File: src/rtl/usb_serial_fifo_ep.sv
`default_nettype none
// ============================================================================
// usb_serial_fifo_ep : buffered CDC-style serial endpoint pair with RX/TX
// FIFOs, max-packet packetising, idle-timeout flush and ZLP termination.
// Revision: 1.0
// ============================================================================
module usb_serial_fifo_ep #(
  parameter int RX_DEPTH     = 64,
  parameter int TX_DEPTH     = 64,
  parameter int MAX_PKT      = 64,
  parameter int FLUSH_CYCLES = 4096
) (
  input  logic                        clk,
  input  logic                        reset_n,
  output logic                        out_ep_req,
  input  logic                        out_ep_grant,
  input  logic                        out_ep_data_avail,
  input  logic                        out_ep_setup,
  output logic                        out_ep_data_get,
  input  logic [7:0]                  out_ep_data,
  output logic                        out_ep_stall,
  input  logic                        out_ep_acked,
  output logic                        in_ep_req,
  input  logic                        in_ep_grant,
  input  logic                        in_ep_data_free,
  output logic                        in_ep_data_put,
  output logic [7:0]                  in_ep_data,
  output logic                        in_ep_data_done,
  output logic                        in_ep_stall,
  input  logic                        in_ep_acked,
  input  logic [7:0]                  uart_tx_data,
  input  logic                        uart_tx_strobe,
  output logic                        uart_tx_ready,
  output logic [7:0]                  uart_rx_data,
  output logic                        uart_rx_valid,
  input  logic                        uart_rx_ready,
  output logic [$clog2(TX_DEPTH):0]   tx_level,
  output logic [$clog2(RX_DEPTH):0]   rx_level
);

  localparam int RX_AW = $clog2(RX_DEPTH);
  localparam int TX_AW = $clog2(TX_DEPTH);
  localparam int PC_W  = $clog2(MAX_PKT) + 1;
  localparam int TM_W  = $clog2(FLUSH_CYCLES + 1);

  localparam logic [RX_AW-1:0] RX_PTR_ONE = RX_AW'(1);
  localparam logic [RX_AW:0]   RX_CNT_ONE = (RX_AW + 1)'(1);
  localparam logic [RX_AW:0]   RX_FULL_C  = (RX_AW + 1)'(RX_DEPTH);
  localparam logic [TX_AW-1:0] TX_PTR_ONE = TX_AW'(1);
  localparam logic [TX_AW:0]   TX_CNT_ONE = (TX_AW + 1)'(1);
  localparam logic [TX_AW:0]   TX_FULL_C  = (TX_AW + 1)'(TX_DEPTH);
  localparam logic [TX_AW:0]   TX_PKT_C   = (TX_AW + 1)'(MAX_PKT);
  localparam logic [PC_W-1:0]  PKT_MAX_C  = PC_W'(MAX_PKT);
  localparam logic [PC_W-1:0]  PKT_ONE    = PC_W'(1);
  localparam logic [TM_W-1:0]  FLUSH_C    = TM_W'(FLUSH_CYCLES);
  localparam logic [TM_W-1:0]  TM_ONE     = TM_W'(1);

  typedef enum logic [2:0] {
    S_IDLE     = 3'd0,
    S_REQ      = 3'd1,
    S_FILL     = 3'd2,
    S_DONE     = 3'd3,
    S_WAIT_ACK = 3'd4
  } state_e;

  wire unused_out_acked = out_ep_acked;

  // RX FIFO (host -> user), first-word-fall-through
  logic [7:0]       rx_mem_q [RX_DEPTH];
  logic [RX_AW-1:0] rx_wptr_q, rx_rptr_q;
  logic [RX_AW:0]   rx_cnt_q, rx_cnt_d;
  logic             rx_full, rx_wr, rx_rd;

  assign rx_full         = (rx_cnt_q == RX_FULL_C);
  assign out_ep_req      = reset_n && out_ep_data_avail && !rx_full;
  assign out_ep_data_get = reset_n && out_ep_grant && out_ep_data_avail &&
                           (!rx_full || out_ep_setup);
  assign rx_wr           = out_ep_data_get && !out_ep_setup;
  assign uart_rx_valid   = (rx_cnt_q != '0);
  assign uart_rx_data    = rx_mem_q[rx_rptr_q];
  assign rx_rd           = uart_rx_valid && uart_rx_ready;
  assign rx_level        = rx_cnt_q;
  assign out_ep_stall    = 1'b0;
  assign in_ep_stall     = 1'b0;

  always_comb begin
    rx_cnt_d = rx_cnt_q;
    if (rx_wr && !rx_rd)      rx_cnt_d = rx_cnt_q + RX_CNT_ONE;
    else if (!rx_wr && rx_rd) rx_cnt_d = rx_cnt_q - RX_CNT_ONE;
  end

  always_ff @(posedge clk) begin
    if (!reset_n) begin
      rx_wptr_q <= '0;
      rx_rptr_q <= '0;
      rx_cnt_q  <= '0;
    end else begin
      if (rx_wr) rx_wptr_q <= rx_wptr_q + RX_PTR_ONE;
      if (rx_rd) rx_rptr_q <= rx_rptr_q + RX_PTR_ONE;
      rx_cnt_q <= rx_cnt_d;
    end
  end

  always_ff @(posedge clk) begin
    if (rx_wr) rx_mem_q[rx_wptr_q] <= out_ep_data;
  end

  // TX FIFO (user -> host)
  logic [7:0]       tx_mem_q [TX_DEPTH];
  logic [TX_AW-1:0] tx_wptr_q, tx_rptr_q;
  logic [TX_AW:0]   tx_cnt_q, tx_cnt_d;
  logic             tx_ready_q, tx_wr, tx_rd, tx_nonempty;

  assign tx_wr         = uart_tx_strobe && tx_ready_q;
  assign tx_nonempty   = (tx_cnt_q != '0);
  assign uart_tx_ready = tx_ready_q;
  assign tx_level      = tx_cnt_q;

  always_comb begin
    tx_cnt_d = tx_cnt_q;
    if (tx_wr && !tx_rd)      tx_cnt_d = tx_cnt_q + TX_CNT_ONE;
    else if (!tx_wr && tx_rd) tx_cnt_d = tx_cnt_q - TX_CNT_ONE;
  end

  always_ff @(posedge clk) begin
    if (!reset_n) begin
      tx_wptr_q  <= '0;
      tx_rptr_q  <= '0;
      tx_cnt_q   <= '0;
      tx_ready_q <= 1'b0;
    end else begin
      if (tx_wr) tx_wptr_q <= tx_wptr_q + TX_PTR_ONE;
      if (tx_rd) tx_rptr_q <= tx_rptr_q + TX_PTR_ONE;
      tx_cnt_q   <= tx_cnt_d;
      tx_ready_q <= (tx_cnt_d != TX_FULL_C);
    end
  end

  always_ff @(posedge clk) begin
    if (tx_wr) tx_mem_q[tx_wptr_q] <= uart_tx_data;
  end

  // IN packetiser
  state_e          state_q, state_d;
  logic [PC_W-1:0] pkt_cnt_q, pkt_cnt_d;
  logic [TM_W-1:0] timer_q, timer_d;
  logic            zlp_q, zlp_d, put_q, put_d;
  logic [7:0]      in_data_q, in_data_d;

  assign tx_rd = (state_q == S_FILL) && in_ep_grant && in_ep_data_free &&
                 tx_nonempty && (pkt_cnt_q < PKT_MAX_C);

  always_comb begin
    state_d   = state_q;
    pkt_cnt_d = pkt_cnt_q;
    zlp_d     = zlp_q;
    put_d     = 1'b0;
    in_data_d = in_data_q;
    case (state_q)
      S_IDLE: begin
        if ((tx_cnt_q >= TX_PKT_C) ||
            ((timer_q == FLUSH_C) && (tx_nonempty || zlp_q))) begin
          state_d   = S_REQ;
          pkt_cnt_d = '0;
        end
      end
      S_REQ: if (in_ep_grant) state_d = S_FILL;
      S_FILL: begin
        if (tx_rd) begin
          in_data_d = tx_mem_q[tx_rptr_q];
          put_d     = 1'b1;
          pkt_cnt_d = pkt_cnt_q + PKT_ONE;
        end
        // A take and the exit condition are mutually exclusive by construction
        if ((pkt_cnt_q == PKT_MAX_C) || !tx_nonempty) state_d = S_DONE;
      end
      S_DONE: begin
        zlp_d   = (pkt_cnt_q == PKT_MAX_C);
        state_d = S_WAIT_ACK;
      end
      S_WAIT_ACK: if (in_ep_acked) state_d = S_IDLE;
      default: state_d = S_IDLE;
    endcase
  end

  always_comb begin
    timer_d = timer_q;
    if (tx_wr)
      timer_d = '0;
    else if ((state_q == S_IDLE) && (tx_nonempty || zlp_q) && (timer_q != FLUSH_C))
      timer_d = timer_q + TM_ONE;
  end

  always_ff @(posedge clk) begin
    if (!reset_n) begin
      state_q   <= S_IDLE;
      pkt_cnt_q <= '0;
      timer_q   <= '0;
      zlp_q     <= 1'b0;
      put_q     <= 1'b0;
      in_data_q <= '0;
    end else begin
      state_q   <= state_d;
      pkt_cnt_q <= pkt_cnt_d;
      timer_q   <= timer_d;
      zlp_q     <= zlp_d;
      put_q     <= put_d;
      in_data_q <= in_data_d;
    end
  end

  assign in_ep_req       = (state_q == S_REQ) || (state_q == S_FILL) || (state_q == S_DONE);
  assign in_ep_data_done = (state_q == S_DONE);
  assign in_ep_data_put  = put_q;
  assign in_ep_data      = in_data_q;

endmodule
`default_nettype wire

File: config.mk
export PLATFORM = ihp-sg13g2
export DESIGN_NAME = usb_serial_fifo_ep
export DESIGN_NICKNAME = d
export VERILOG_FILES = /design/src/rtl/usb_serial_fifo_ep.sv
export SDC_FILE = /design/constraint.sdc
export NUM_CORES = 1
export LEC_CHECK = 0
export ABC_AREA = 1
export ABC_CLOCK_PERIOD_IN_PS = 2300
export BUFFER_PORTS_ARGS = -buffer_cell sg13g2_buf_2
export CAP_MARGIN = 20
export CORE_ASPECT_RATIO = 1.4
export CORE_MARGIN = 17
export CORE_UTILIZATION = 60
export DETAILED_ROUTE_END_ITERATION = 10
export GPL_TIMING_DRIVEN = 0
export PLACE_DENSITY = 0.85
export SYNTH_ARGS = -nofsm -noshare
export SYNTH_HDL_FRONTEND = slang
export SYNTH_SLANG_ARGS = --single-unit
export TNS_END_PERCENT = 1
File: constraint.sdc
create_clock -name clk -period 2.3 [get_ports clk]
set_clock_uncertainty 0.15 [all_clocks]
set_input_delay 0.46 -clock clk [delete_from_list [all_inputs] [get_ports clk]]
set_output_delay 0.46 -clock clk [all_outputs]
set_load 0.01 [all_outputs]
After elaboration in Yosys (flattened, before gate mapping)
Memory sizes are Yosys's and may differ from the RTL's. A register that Yosys moved wholly into a read port is not among the register bits.
Cells that the tools add are included.
{"block": "totals", "register_bits": 64, "ramBits": 1024, "inputBits": 27, "out_inout_bits": 39, "wordCells": 103, "mem_count": 2}
{"block": "op_classes", "n_addsub": 10, "order_cmp": 2, "eq_ne": 14, "muxes": 19, "n_bitwise": 1, "n_reduce_logical": 43}
{"name": "rx_mem_q", "words": 64, "width": 8, "rd": 1, "rd_clocked_by_memory_dff": 1, "wr": 1, "line_no": "69", "rtl": "logic [7:0] rx_mem_q [RX_DEPTH];"}
{"name": "tx_mem_q", "words": 64, "width": 8, "rd": 1, "rd_clocked_by_memory_dff": 1, "wr": 1, "line_no": "109", "rtl": "logic [7:0] tx_mem_q [TX_DEPTH];"}
{"operator": "7-bit two-way mux", "n": 6}
{"operator": "6-bit by 1-bit adder with 6-bit output (second input constant)", "n": 4}
{"operator": "7-bit by 1-bit adder with 7-bit output (second input constant)", "n": 3}
{"operator": "1-bit logical AND", "n": 19}
{"operator": "3-bit case mux with 5 select lines", "n": 1}
{"operator": "7-bit == test (second input constant)", "n": 2}
{"operator": "7-bit case mux with 2 select lines", "n": 1}
{"operator": "7-bit nonzero test", "n": 2}
{"operator": "7-bit by 1-bit subtractor with 7-bit output (second input constant)", "n": 2}
{"operator": "13-bit by 1-bit adder with 13-bit output (second input constant)", "n": 1}
{"operator": "13-bit == test (second input constant)", "n": 1}
{"operator": "13-bit inequality test (second input constant)", "n": 1}
{"operator": "3-bit two-way mux", "n": 4}
{"operator": "6-bit two-way mux", "n": 2}
{"operator": "2-bit inequality test (second input constant)", "n": 5}
{"operator": "1-bit logical NOT", "n": 8}
{"operator": "7-bit greater-or-equal comparator (second input constant)", "n": 1}
{"operator": "7-bit less-than comparator (second input constant)", "n": 1}
{"operator": "7-bit inequality test (second input constant)", "n": 1}
{"operator": "3-bit by 2-bit == test with 1-bit output (second input constant)", "n": 2}
{"operator": "1-bit logical OR", "n": 6}
{"operator": "1-bit two-way mux", "n": 5}
{"operator": "2-bit AND reduction", "n": 2}
{"operator": "4-bit AND reduction", "n": 1}
{"operator": "other kinds (7)", "n": 8}

Longest topological paths before layout
Gate-level depths: netlist (run 1).
{"block": "depth", "depth_word": 9, "depth_mapped": 19, "ltp_nobuf": 18}

Least setup slack after synthesis (run 1)
OpenSTA, ideal clock, no wires.
{"block": "synth_path", "path_type": "in2reg", "startpoint": "input reset_n", "endpoint": "register rx_cnt_q[6], in the netlist rx_level[6]", "setup_time_ns": 0.118, "t_arrival_ns": 1.490, "t_required_ns": 2.032, "path_slack_ns": 0.543, "stages": 14, "n_path_buf": 3, "path_cell_list": "buf_8 -> nand3_1 -> nor3_1 -> buf_4 -> nand2_2 -> buf_8 -> xnor2_1 -> nor3_2 -> inv_1 -> nand2b_2 -> nand2_2 -> nand2_1 -> nand2_1 -> nor2b_1"}
{"block": "synth_between", "elab_chain_cells": 7, "word_cells_on_any_way": 9, "cone_classes": "mux (1); reduce/logical (8)"}
{"item": "from (decl)", "line_no": "14", "rtl": "input logic reset_n,"}
{"item": "1-bit logical AND (3 in a row)", "line_no": "76", "rtl": "assign out_ep_data_get = reset_n && out_ep_grant && out_ep_data_avail &&"}
{"item": "1-bit logical AND", "line_no": "78", "rtl": "assign rx_wr = out_ep_data_get && !out_ep_setup;"}
{"item": "1-bit logical NOT", "line_no": "89", "rtl": "else if (!rx_wr && rx_rd) rx_cnt_d = rx_cnt_q - RX_CNT_ONE;"}
{"item": "1-bit logical AND", "line_no": "89"}
{"item": "2-bit nonzero test (no source line)"}
{"item": "to (signal assigned)", "line_no": "100", "rtl": "rx_cnt_q <= rx_cnt_d;"}
{"item": "to (decl)", "line_no": "71", "rtl": "logic [RX_AW:0] rx_cnt_q, rx_cnt_d;"}
Parallel ways exist; a longest one is shown, timed or not.
A chain may end at the register's enable or synchronous reset.

==> impl_metrics.csv, run 1 <==
group,metric,value,unit
sta,drv_fanout,1,
clock_network,cts_inserted_buffers,187,
min_path,timing.hold.worst.class,"input port to flop",
setup_path,rr_worst_depth,14,
logic_synthesis,ys.flop_type,"dfrbpq_1",
sta,layout_min_cycle_time,2.85,ns
setup_path,worstSetupPathType,"flop to output port",
layout,layout.core_utilization,75.7,%
routing,route.final.wire_length,339000,µm
power_and_ir_drop,finalPower,49.9,mW
logic_synthesis,synthesis.area_per_instance,16.0,µm²
sta,fmax,350,MHz
sta,timing_worst_slew_pin_value,0.699,ns
routing,route.antenna.remaining_nets,0,
sta,final_setup_violating_endpoints,36,
layout,seqCellArea,54000,µm²
layout,antenna_cells,0,
run_status,failed_checks,"max-fanout violations, negative setup slack",
placement,finalWeightedCongestion,0.600,
sta,final.setup.tns,-5.54,ns
layout,final_cell_area,122000,µm²
routing,detailroute.via_count,57200,
setup_path,crit_required,1.69,ns
logic_synthesis,synth_cells,6099,
die,core_area,161000,µm²
setup_path,startpoint_type,"flop",
logic_synthesis,synth.top_cells.by_count,"1395 x nand2_1, 1194 x o21ai_1, 1102 x dfrbpq_1",
setup_path,critPathMaxFanout,8,
setup_path,critical_path.endpoint_type,"output port",
placement,port_buffers,61,
routing,drc,0,
logic_synthesis,yosys-top-cells-area,"dfrbpq_1 55%, o21ai_1 11%, nand2_1 10%, nand3_1 4.1%, a21oi_1 3.4%",
logic_synthesis,ys_seq_area_share,55.4,%
die,rows,125,
logic_synthesis,mappedNetlistArea,97400,µm²
clock_network,cts_sinks,1102,
run,cap_viol_max_count,0,
global_routing,maximum_number_of_pins_on_one_net_before_global_route_repair,17,
setup_path,worst_r2r_start,"tx_rptr_q[0]",
logic_synthesis,synth.ff_latch_count,1102,
clock_network,cts.reportedPaths.clkPinSlew,0.02,ns
logic_synthesis,synth_largest_area_cell,"dfrbpq_1",
clock_network,cell_at_the_root_of_the_clock_tree,"buf_16",
layout,drive_above_1_share,12.1,%
routing,drt-initial-drc-count,8711,
placement,place_ws,-1.17,ns
clock_network,tritoncts,"done",
global_routing,gr-total-overflow,0,
die,tap-cell-count,0,
min_path,worstHoldEndpoint,"tx_level[4]",
layout,multi_input_area,36200,µm²
power_and_ir_drop,vdd_drop_max,17200,µV
layout,flow.area_growth_from_synthesis,24.8,%
placement,dpl_cell_area,109000,µm²
clock_network,clk-insertion-delay-late,0.41,ns
sta,count_of_endpoints_failing_hold_in_the_final_timing_report,0,
global_routing,grt_first_pass_wirelength,458000,µm
clock_network,h-tree-depth,5,
logic_synthesis,synth_cell_type_count,40,
routing,drt-vias-per-instance,7.22,
global_routing,number_of_global_route_vias_before_repair,51100,
die,boundaryPins,66,
layout,layout.filler_cells,6240,
logic_synthesis,synth_most_common_cell,"nand2_1",
sta,slew_violations,0,
sta,setup_ws,-0.554,ns
global_routing,number_of_antenna_violations_at_the_first_check_in_global_routing,1,
routing,wl_per_cell,42.8,µm
die,die-width,375,µm
logic_synthesis,post-synth-top-area-fraction,55.4,%
setup_path,timing.critical_path.arrival,2.24,ns
sta,slew_headroom,72.1,%
sta,timing.final.crit_share,124,%
clock_network,cts.path.max_buffers,4,
placement,hpwl,248000,µm
logic_synthesis,yosysWarningCount,1,
power_and_ir_drop,static-leakage-power,3400,nW
die,die_height,511,µm
min_path,whs_path_depth,3,
run_status,run_status,"complete, but fails checks",
power_and_ir_drop,power-per-cell-area,410,nW/µm²
setup_path,worst_r2r_endpoint,"in_ep_data[5]",
routing,drt_first_pass_iters,8,
setup_path,rrSetupSlack,-0.31,ns
global_routing,grtUsageTotal,21.9,%
sta,setup_repair_after_global_routing_missed_its_margin,"true",
layout,nets,7943,
min_path,hold_start,"reset_n",
die,fp.dieArea,191000,µm²
die,initial_utilization,60.7,%
[metrics by stage]
stage | hold slack [ns] | std cells
final | 0.0798 | 7925
after global routing | 0.00255 | 7925
after CTS | 0.00649 | 7921
after detailed placement | 0.126 | 7712
after global placement | 0.125 | 7262
after floorplan | 0.106 | 7201
[logic make-up (layout without fill, tap and decap cells)]
family / count (synthesis) / in the layout / share of synthesized area (%)
other: 2 / 1104 / 0.0149
and+or+nand+nor: 2381 / 2381 / 19.6
muxes: 35 / 35 / 0.652
DFF: 1102 / 1102 / 55.4
buffers and inverters: 854 / 1578 / 7.64
xor gates and xnor gates: 18 / 18 / 0.268
AOI/OAI and AO/OA: 1707 / 1707 / 16.4
[worst max path at each step]
stage,from,end,slack [ns]
after detailed placement,flop,uart_rx_data[6],-1.17
final,flop,uart_rx_data[2],-0.55
after CTS,flop,uart_rx_data[4],-0.46
after floorplan,reset_n,rx_level[6],0.54
after global routing,flop,uart_rx_data[6],-0.60
after global placement,flop,uart_rx_data[7],-0.45
[state kept, by name, indices dropped and copies added, names as in the netlist, 3 cells and up, named ones only]
register    flops
rx_mem_q      512
tx_mem_q      512
timer_q        13
in_ep_data      8
pkt_cnt_q       7
rx_level        7
tx_level        7
rx_rptr_q       6
rx_wptr_q       6
tx_rptr_q       6
tx_wptr_q       6
state_q         3
[per-layer routing]
metal	wire length, µm	share of wire [%]	GRT usage [%]	vias up
Metal2	128000	38	49.9	25900
Metal4	92200	27	15.3	966
Metal3	113000	33	26.5	6529
Metal1	-	-	-	23800
Metal5	5380	1.6	0.231	-
[power breakdown]
part / switching [mW] / internal (mW)
sequential: 0.147 / 26.4
clock: 6.22 / 12.5
combinational: 3.08 / 1.56
total: 9.45 / 40.4
[final cells by class]
type	count	share of cell area, %
inverter	198	0.955
clock inverter	1	0.00597
tie	1104	6.59
clock buffer	197	7.35
multi-input combinational	4141	29.7
sequential	1102	44.4
buffer	651	6.04
timing repair buffer	531	4.91
[placed cells by master (no fill, tap or decap), drive strengths merged, types with 10 or more instances in the layout]
cell type,instances
a21oi,365
a221oi,59
a22oi,82
and2,12
buf,1378
dfrbpq,1102
inv,199
mux2,35
nand2,1409
nand2b,308
nand3,436
nand3b,10
nor2,99
nor2b,17
nor3,74
o21ai,1194
tiehi,1102
xnor2,15
[timing repair]
| item | CTS | global route |
|---|---|---|
| pin swaps | 36 | 27 |
| hold buffers | 1 | 0 |
| gates resized for setup | 493 | 85 |
| endpoints found under the setup margin | 365 | 232 |
| setup buffers | 14 | 5 |
| hold endpoints to repair | 1 | 0 |
[worst max-delay path, cell delays in order, from the launching register on]
cell and delay [ns]:
dfrbpq_2 0.24, buf_1 0.18, buf_1 0.43, nand3_1 0.22, a221oi_1 0.34, o21ai_1 0.21, nand2_2 0.09, buf_2 0.10
Note: power is estimated with default switching activity, not from simulation.
==> run 2, diff against run 1 <==
--- a/config.mk
+++ b/config.mk
@@ -17,2 +17,3 @@
 export PLACE_DENSITY = 0.85
+export REMOVE_ABC_BUFFERS = 1
 export SYNTH_ARGS = -nofsm -noshare
--- a/constraint.sdc
+++ b/constraint.sdc
@@ -4,2 +4,2 @@
 set_output_delay 0.46 -clock clk [all_outputs]
-set_load 0.01 [all_outputs]
+set_load 0.1 [all_outputs]
==> impl_metrics.csv, run 2 (synthesis results as in run 1) <==
group,metric,value,unit
layout,drive_above_1_share,8.36,%
sta,fmax,345,MHz
routing,route.metal4.wl,41600,µm
global_routing,grt_first_pass_wirelength,364000,µm
setup_path,critical_path.endpoint_type,"output port",
die,core_area,161000,µm²
layout,final_cell_area,117000,µm²
layout,largest_registers_ranked_by_flip_flop_count,"rx_mem_q (512), tx_mem_q (512), timer_q (13)",
setup_path,timing.critical_path.arrival,2.29,ns
sta,timing.final.crit_share,126,%
routing,wl_per_cell,33.3,µm
die,die_height,511,µm
placement,finalWeightedCongestion,0.451,
routing,drt_first_pass_iters,5,
run_status,run_status,"complete, but fails checks",
sta,layout_min_cycle_time,2.90,ns
sta,slew_violations,0,
setup_path,endpoint,"uart_rx_data[4]",
layout,antenna_cells,0,
setup_path,slowest_cell_on_the_critical_path,"a221oi_1",
setup_path,startpoint_type,"flop",
clock_network,clk-insertion-delay-late,0.42,ns
setup_path,path_cells,"buf_8, buf_8, buf_2, buf_4, a21oi_1, a221oi_1, o21ai_1, nand3_1, nand3_1, nand2b_1, buf_8",
placement,port_buffers,62,
clock_network,cts.path.max_buffers,4,
die,boundaryPins,66,
clock_network,h-tree-depth,5,
placement,place_ws,-2.59,ns
placement,dpl_cell_area,105000,µm²
layout,nets,7630,
clock_network,cts_sinks,1102,
min_path,timing.hold.worst.class,"flop to flop",
power_and_ir_drop,vdd_drop_max,10400,µV
routing,detailroute.via_count,52500,
routing,drc,0,
sta,final_setup_violating_endpoints,67,
sta,slew_headroom,66.4,%
routing,metal3_length,93800,µm
global_routing,grtUsageTotal,16.2,%
sta,fin_hold_ws,0.133,ns
layout,flow.area_growth_from_synthesis,20.2,%
setup_path,worst_r2r_endpoint,"in_ep_data[2]",
setup_path,crit_required,1.69,ns
run_status,failed_checks,"max-fanout violations, negative setup slack",
power_and_ir_drop,power-per-cell-area,421,nW/µm²
setup_path,worstSetupPathType,"flop to output port",
sta,drv_fanout,1,
sta,count_of_endpoints_failing_hold_in_the_final_timing_report,0,
global_routing,number_of_global_route_vias_before_repair,48000,
die,die-width,375,µm
setup_path,critical_path.max_stage_delay,0.36,ns
global_routing,maximum_number_of_pins_on_one_net_before_global_route_repair,17,
setup_path,rr_worst_depth,15,
routing,drt-initial-drc-count,5749,
die,initial_utilization,60.7,%
setup_path,critical-path-top-cell-by-count,"buf_8",
power_and_ir_drop,static-leakage-power,3600,nW
die,fp.dieArea,191000,µm²
routing,metal2Wirelength,117000,µm
sta,timing_worst_slew_pin_value,0.841,ns
setup_path,worst_r2r_start,"tx_rptr_q[1]",
layout,mostFrequentLayoutCell,"nand2_1",
die,tap-cell-count,0,
die,rows,125,
routing,route.final.wire_length,254000,µm
power_and_ir_drop,finalPower,49.2,mW
clock_network,cts_inserted_buffers,187,
clock_network,cts.reportedPaths.clkPinSlew,0.02,ns
sta,setup_repair_after_global_routing_missed_its_margin,"true",
sta,setup_ws,-0.599,ns
clock_network,tritoncts,"done",
global_routing,number_of_antenna_violations_at_the_first_check_in_global_routing,1,
clock_network,cts_hold_buffers,0,
routing,drt-vias-per-instance,6.90,
run,cap_viol_max_count,0,
setup_path,rrSetupSlack,-0.20,ns
routing,route.antenna.remaining_nets,0,
clock_network,cell_at_the_root_of_the_clock_tree,"buf_16",
routing,route.top_layer_used,"Metal5",
placement,hpwl,167000,µm
setup_path,critPathMaxFanout,8,
layout,final_cell_mix,"1360 x nand2_1, 1194 x o21ai_1, 1102 x tiehi",
global_routing,gr-total-overflow,0,
[run 2: power breakdown]
group | switching (mW) | internal [mW] | total (mW)
Combinational | 2.82 | 1.22 | 4.04
Sequential | 0.156 | 26.4 | 26.5
Clock | 6.18 | 12.5 | 18.6
[run 2: area by class of cell]
cell class | instances | area, µm²
multi-input combinational | 4141 | 36300
inverter | 198 | 1220
tie | 1104 | 8010
sequential | 1102 | 54000
timing repair buffer | 869 | 8540
fill | 6434 | 43500
clock buffer | 197 | 8940
clock inverter | 1 | 7.26
[run 2: worst min-delay path by stage]
stage                               start         endpoint  slack (ns)  depth (start not counted)
after global placement    rx_mem_q[56][2]  rx_mem_q[56][2]        0.12                          2
after detailed placement       timer_q[2]       timer_q[2]        0.13                          2
after global routing          in_ep_acked       state_q[2]        0.05                          4
after CTS                     in_ep_acked       state_q[2]        0.04                          4
final                          timer_q[2]       timer_q[2]        0.13                          2
after floorplan              rx_rptr_q[5]             flop        0.11                          1
[run 2: timing repair]
action	in CTS	in global routing
endpoints found under the setup margin	870	347
endpoints found under the hold margin	0	0
gates resized for setup	410	121
pin swaps	55	44
setup buffers	27	6
[run 2: metrics by stage]
step                utilization, %  TNS [ns]  cells
global placement              62.1  -2506.24   6607
detailed placement            65.6   -975.07   7388
finish                        72.9     -8.49   7612
global route                  72.9    -13.45   7612
floorplan                        -   -584.93   6545
CTS                           72.5     -6.05   7606
[run 2: worst max-delay path, delay by kind of cell (launching register included)]
family,cells,cell delay [ns]
compound gates,3,0.59
simple gates,3,0.39
buf+inv,5,0.65
flops,1,0.24
[run 2: layer usage]
metal	vias to the layer above	track usage (%)
Metal4	210	4.13
Metal2	24500	41.4
Metal3	4598	21.7
Metal5	-	0.00704
Metal1	23200	-
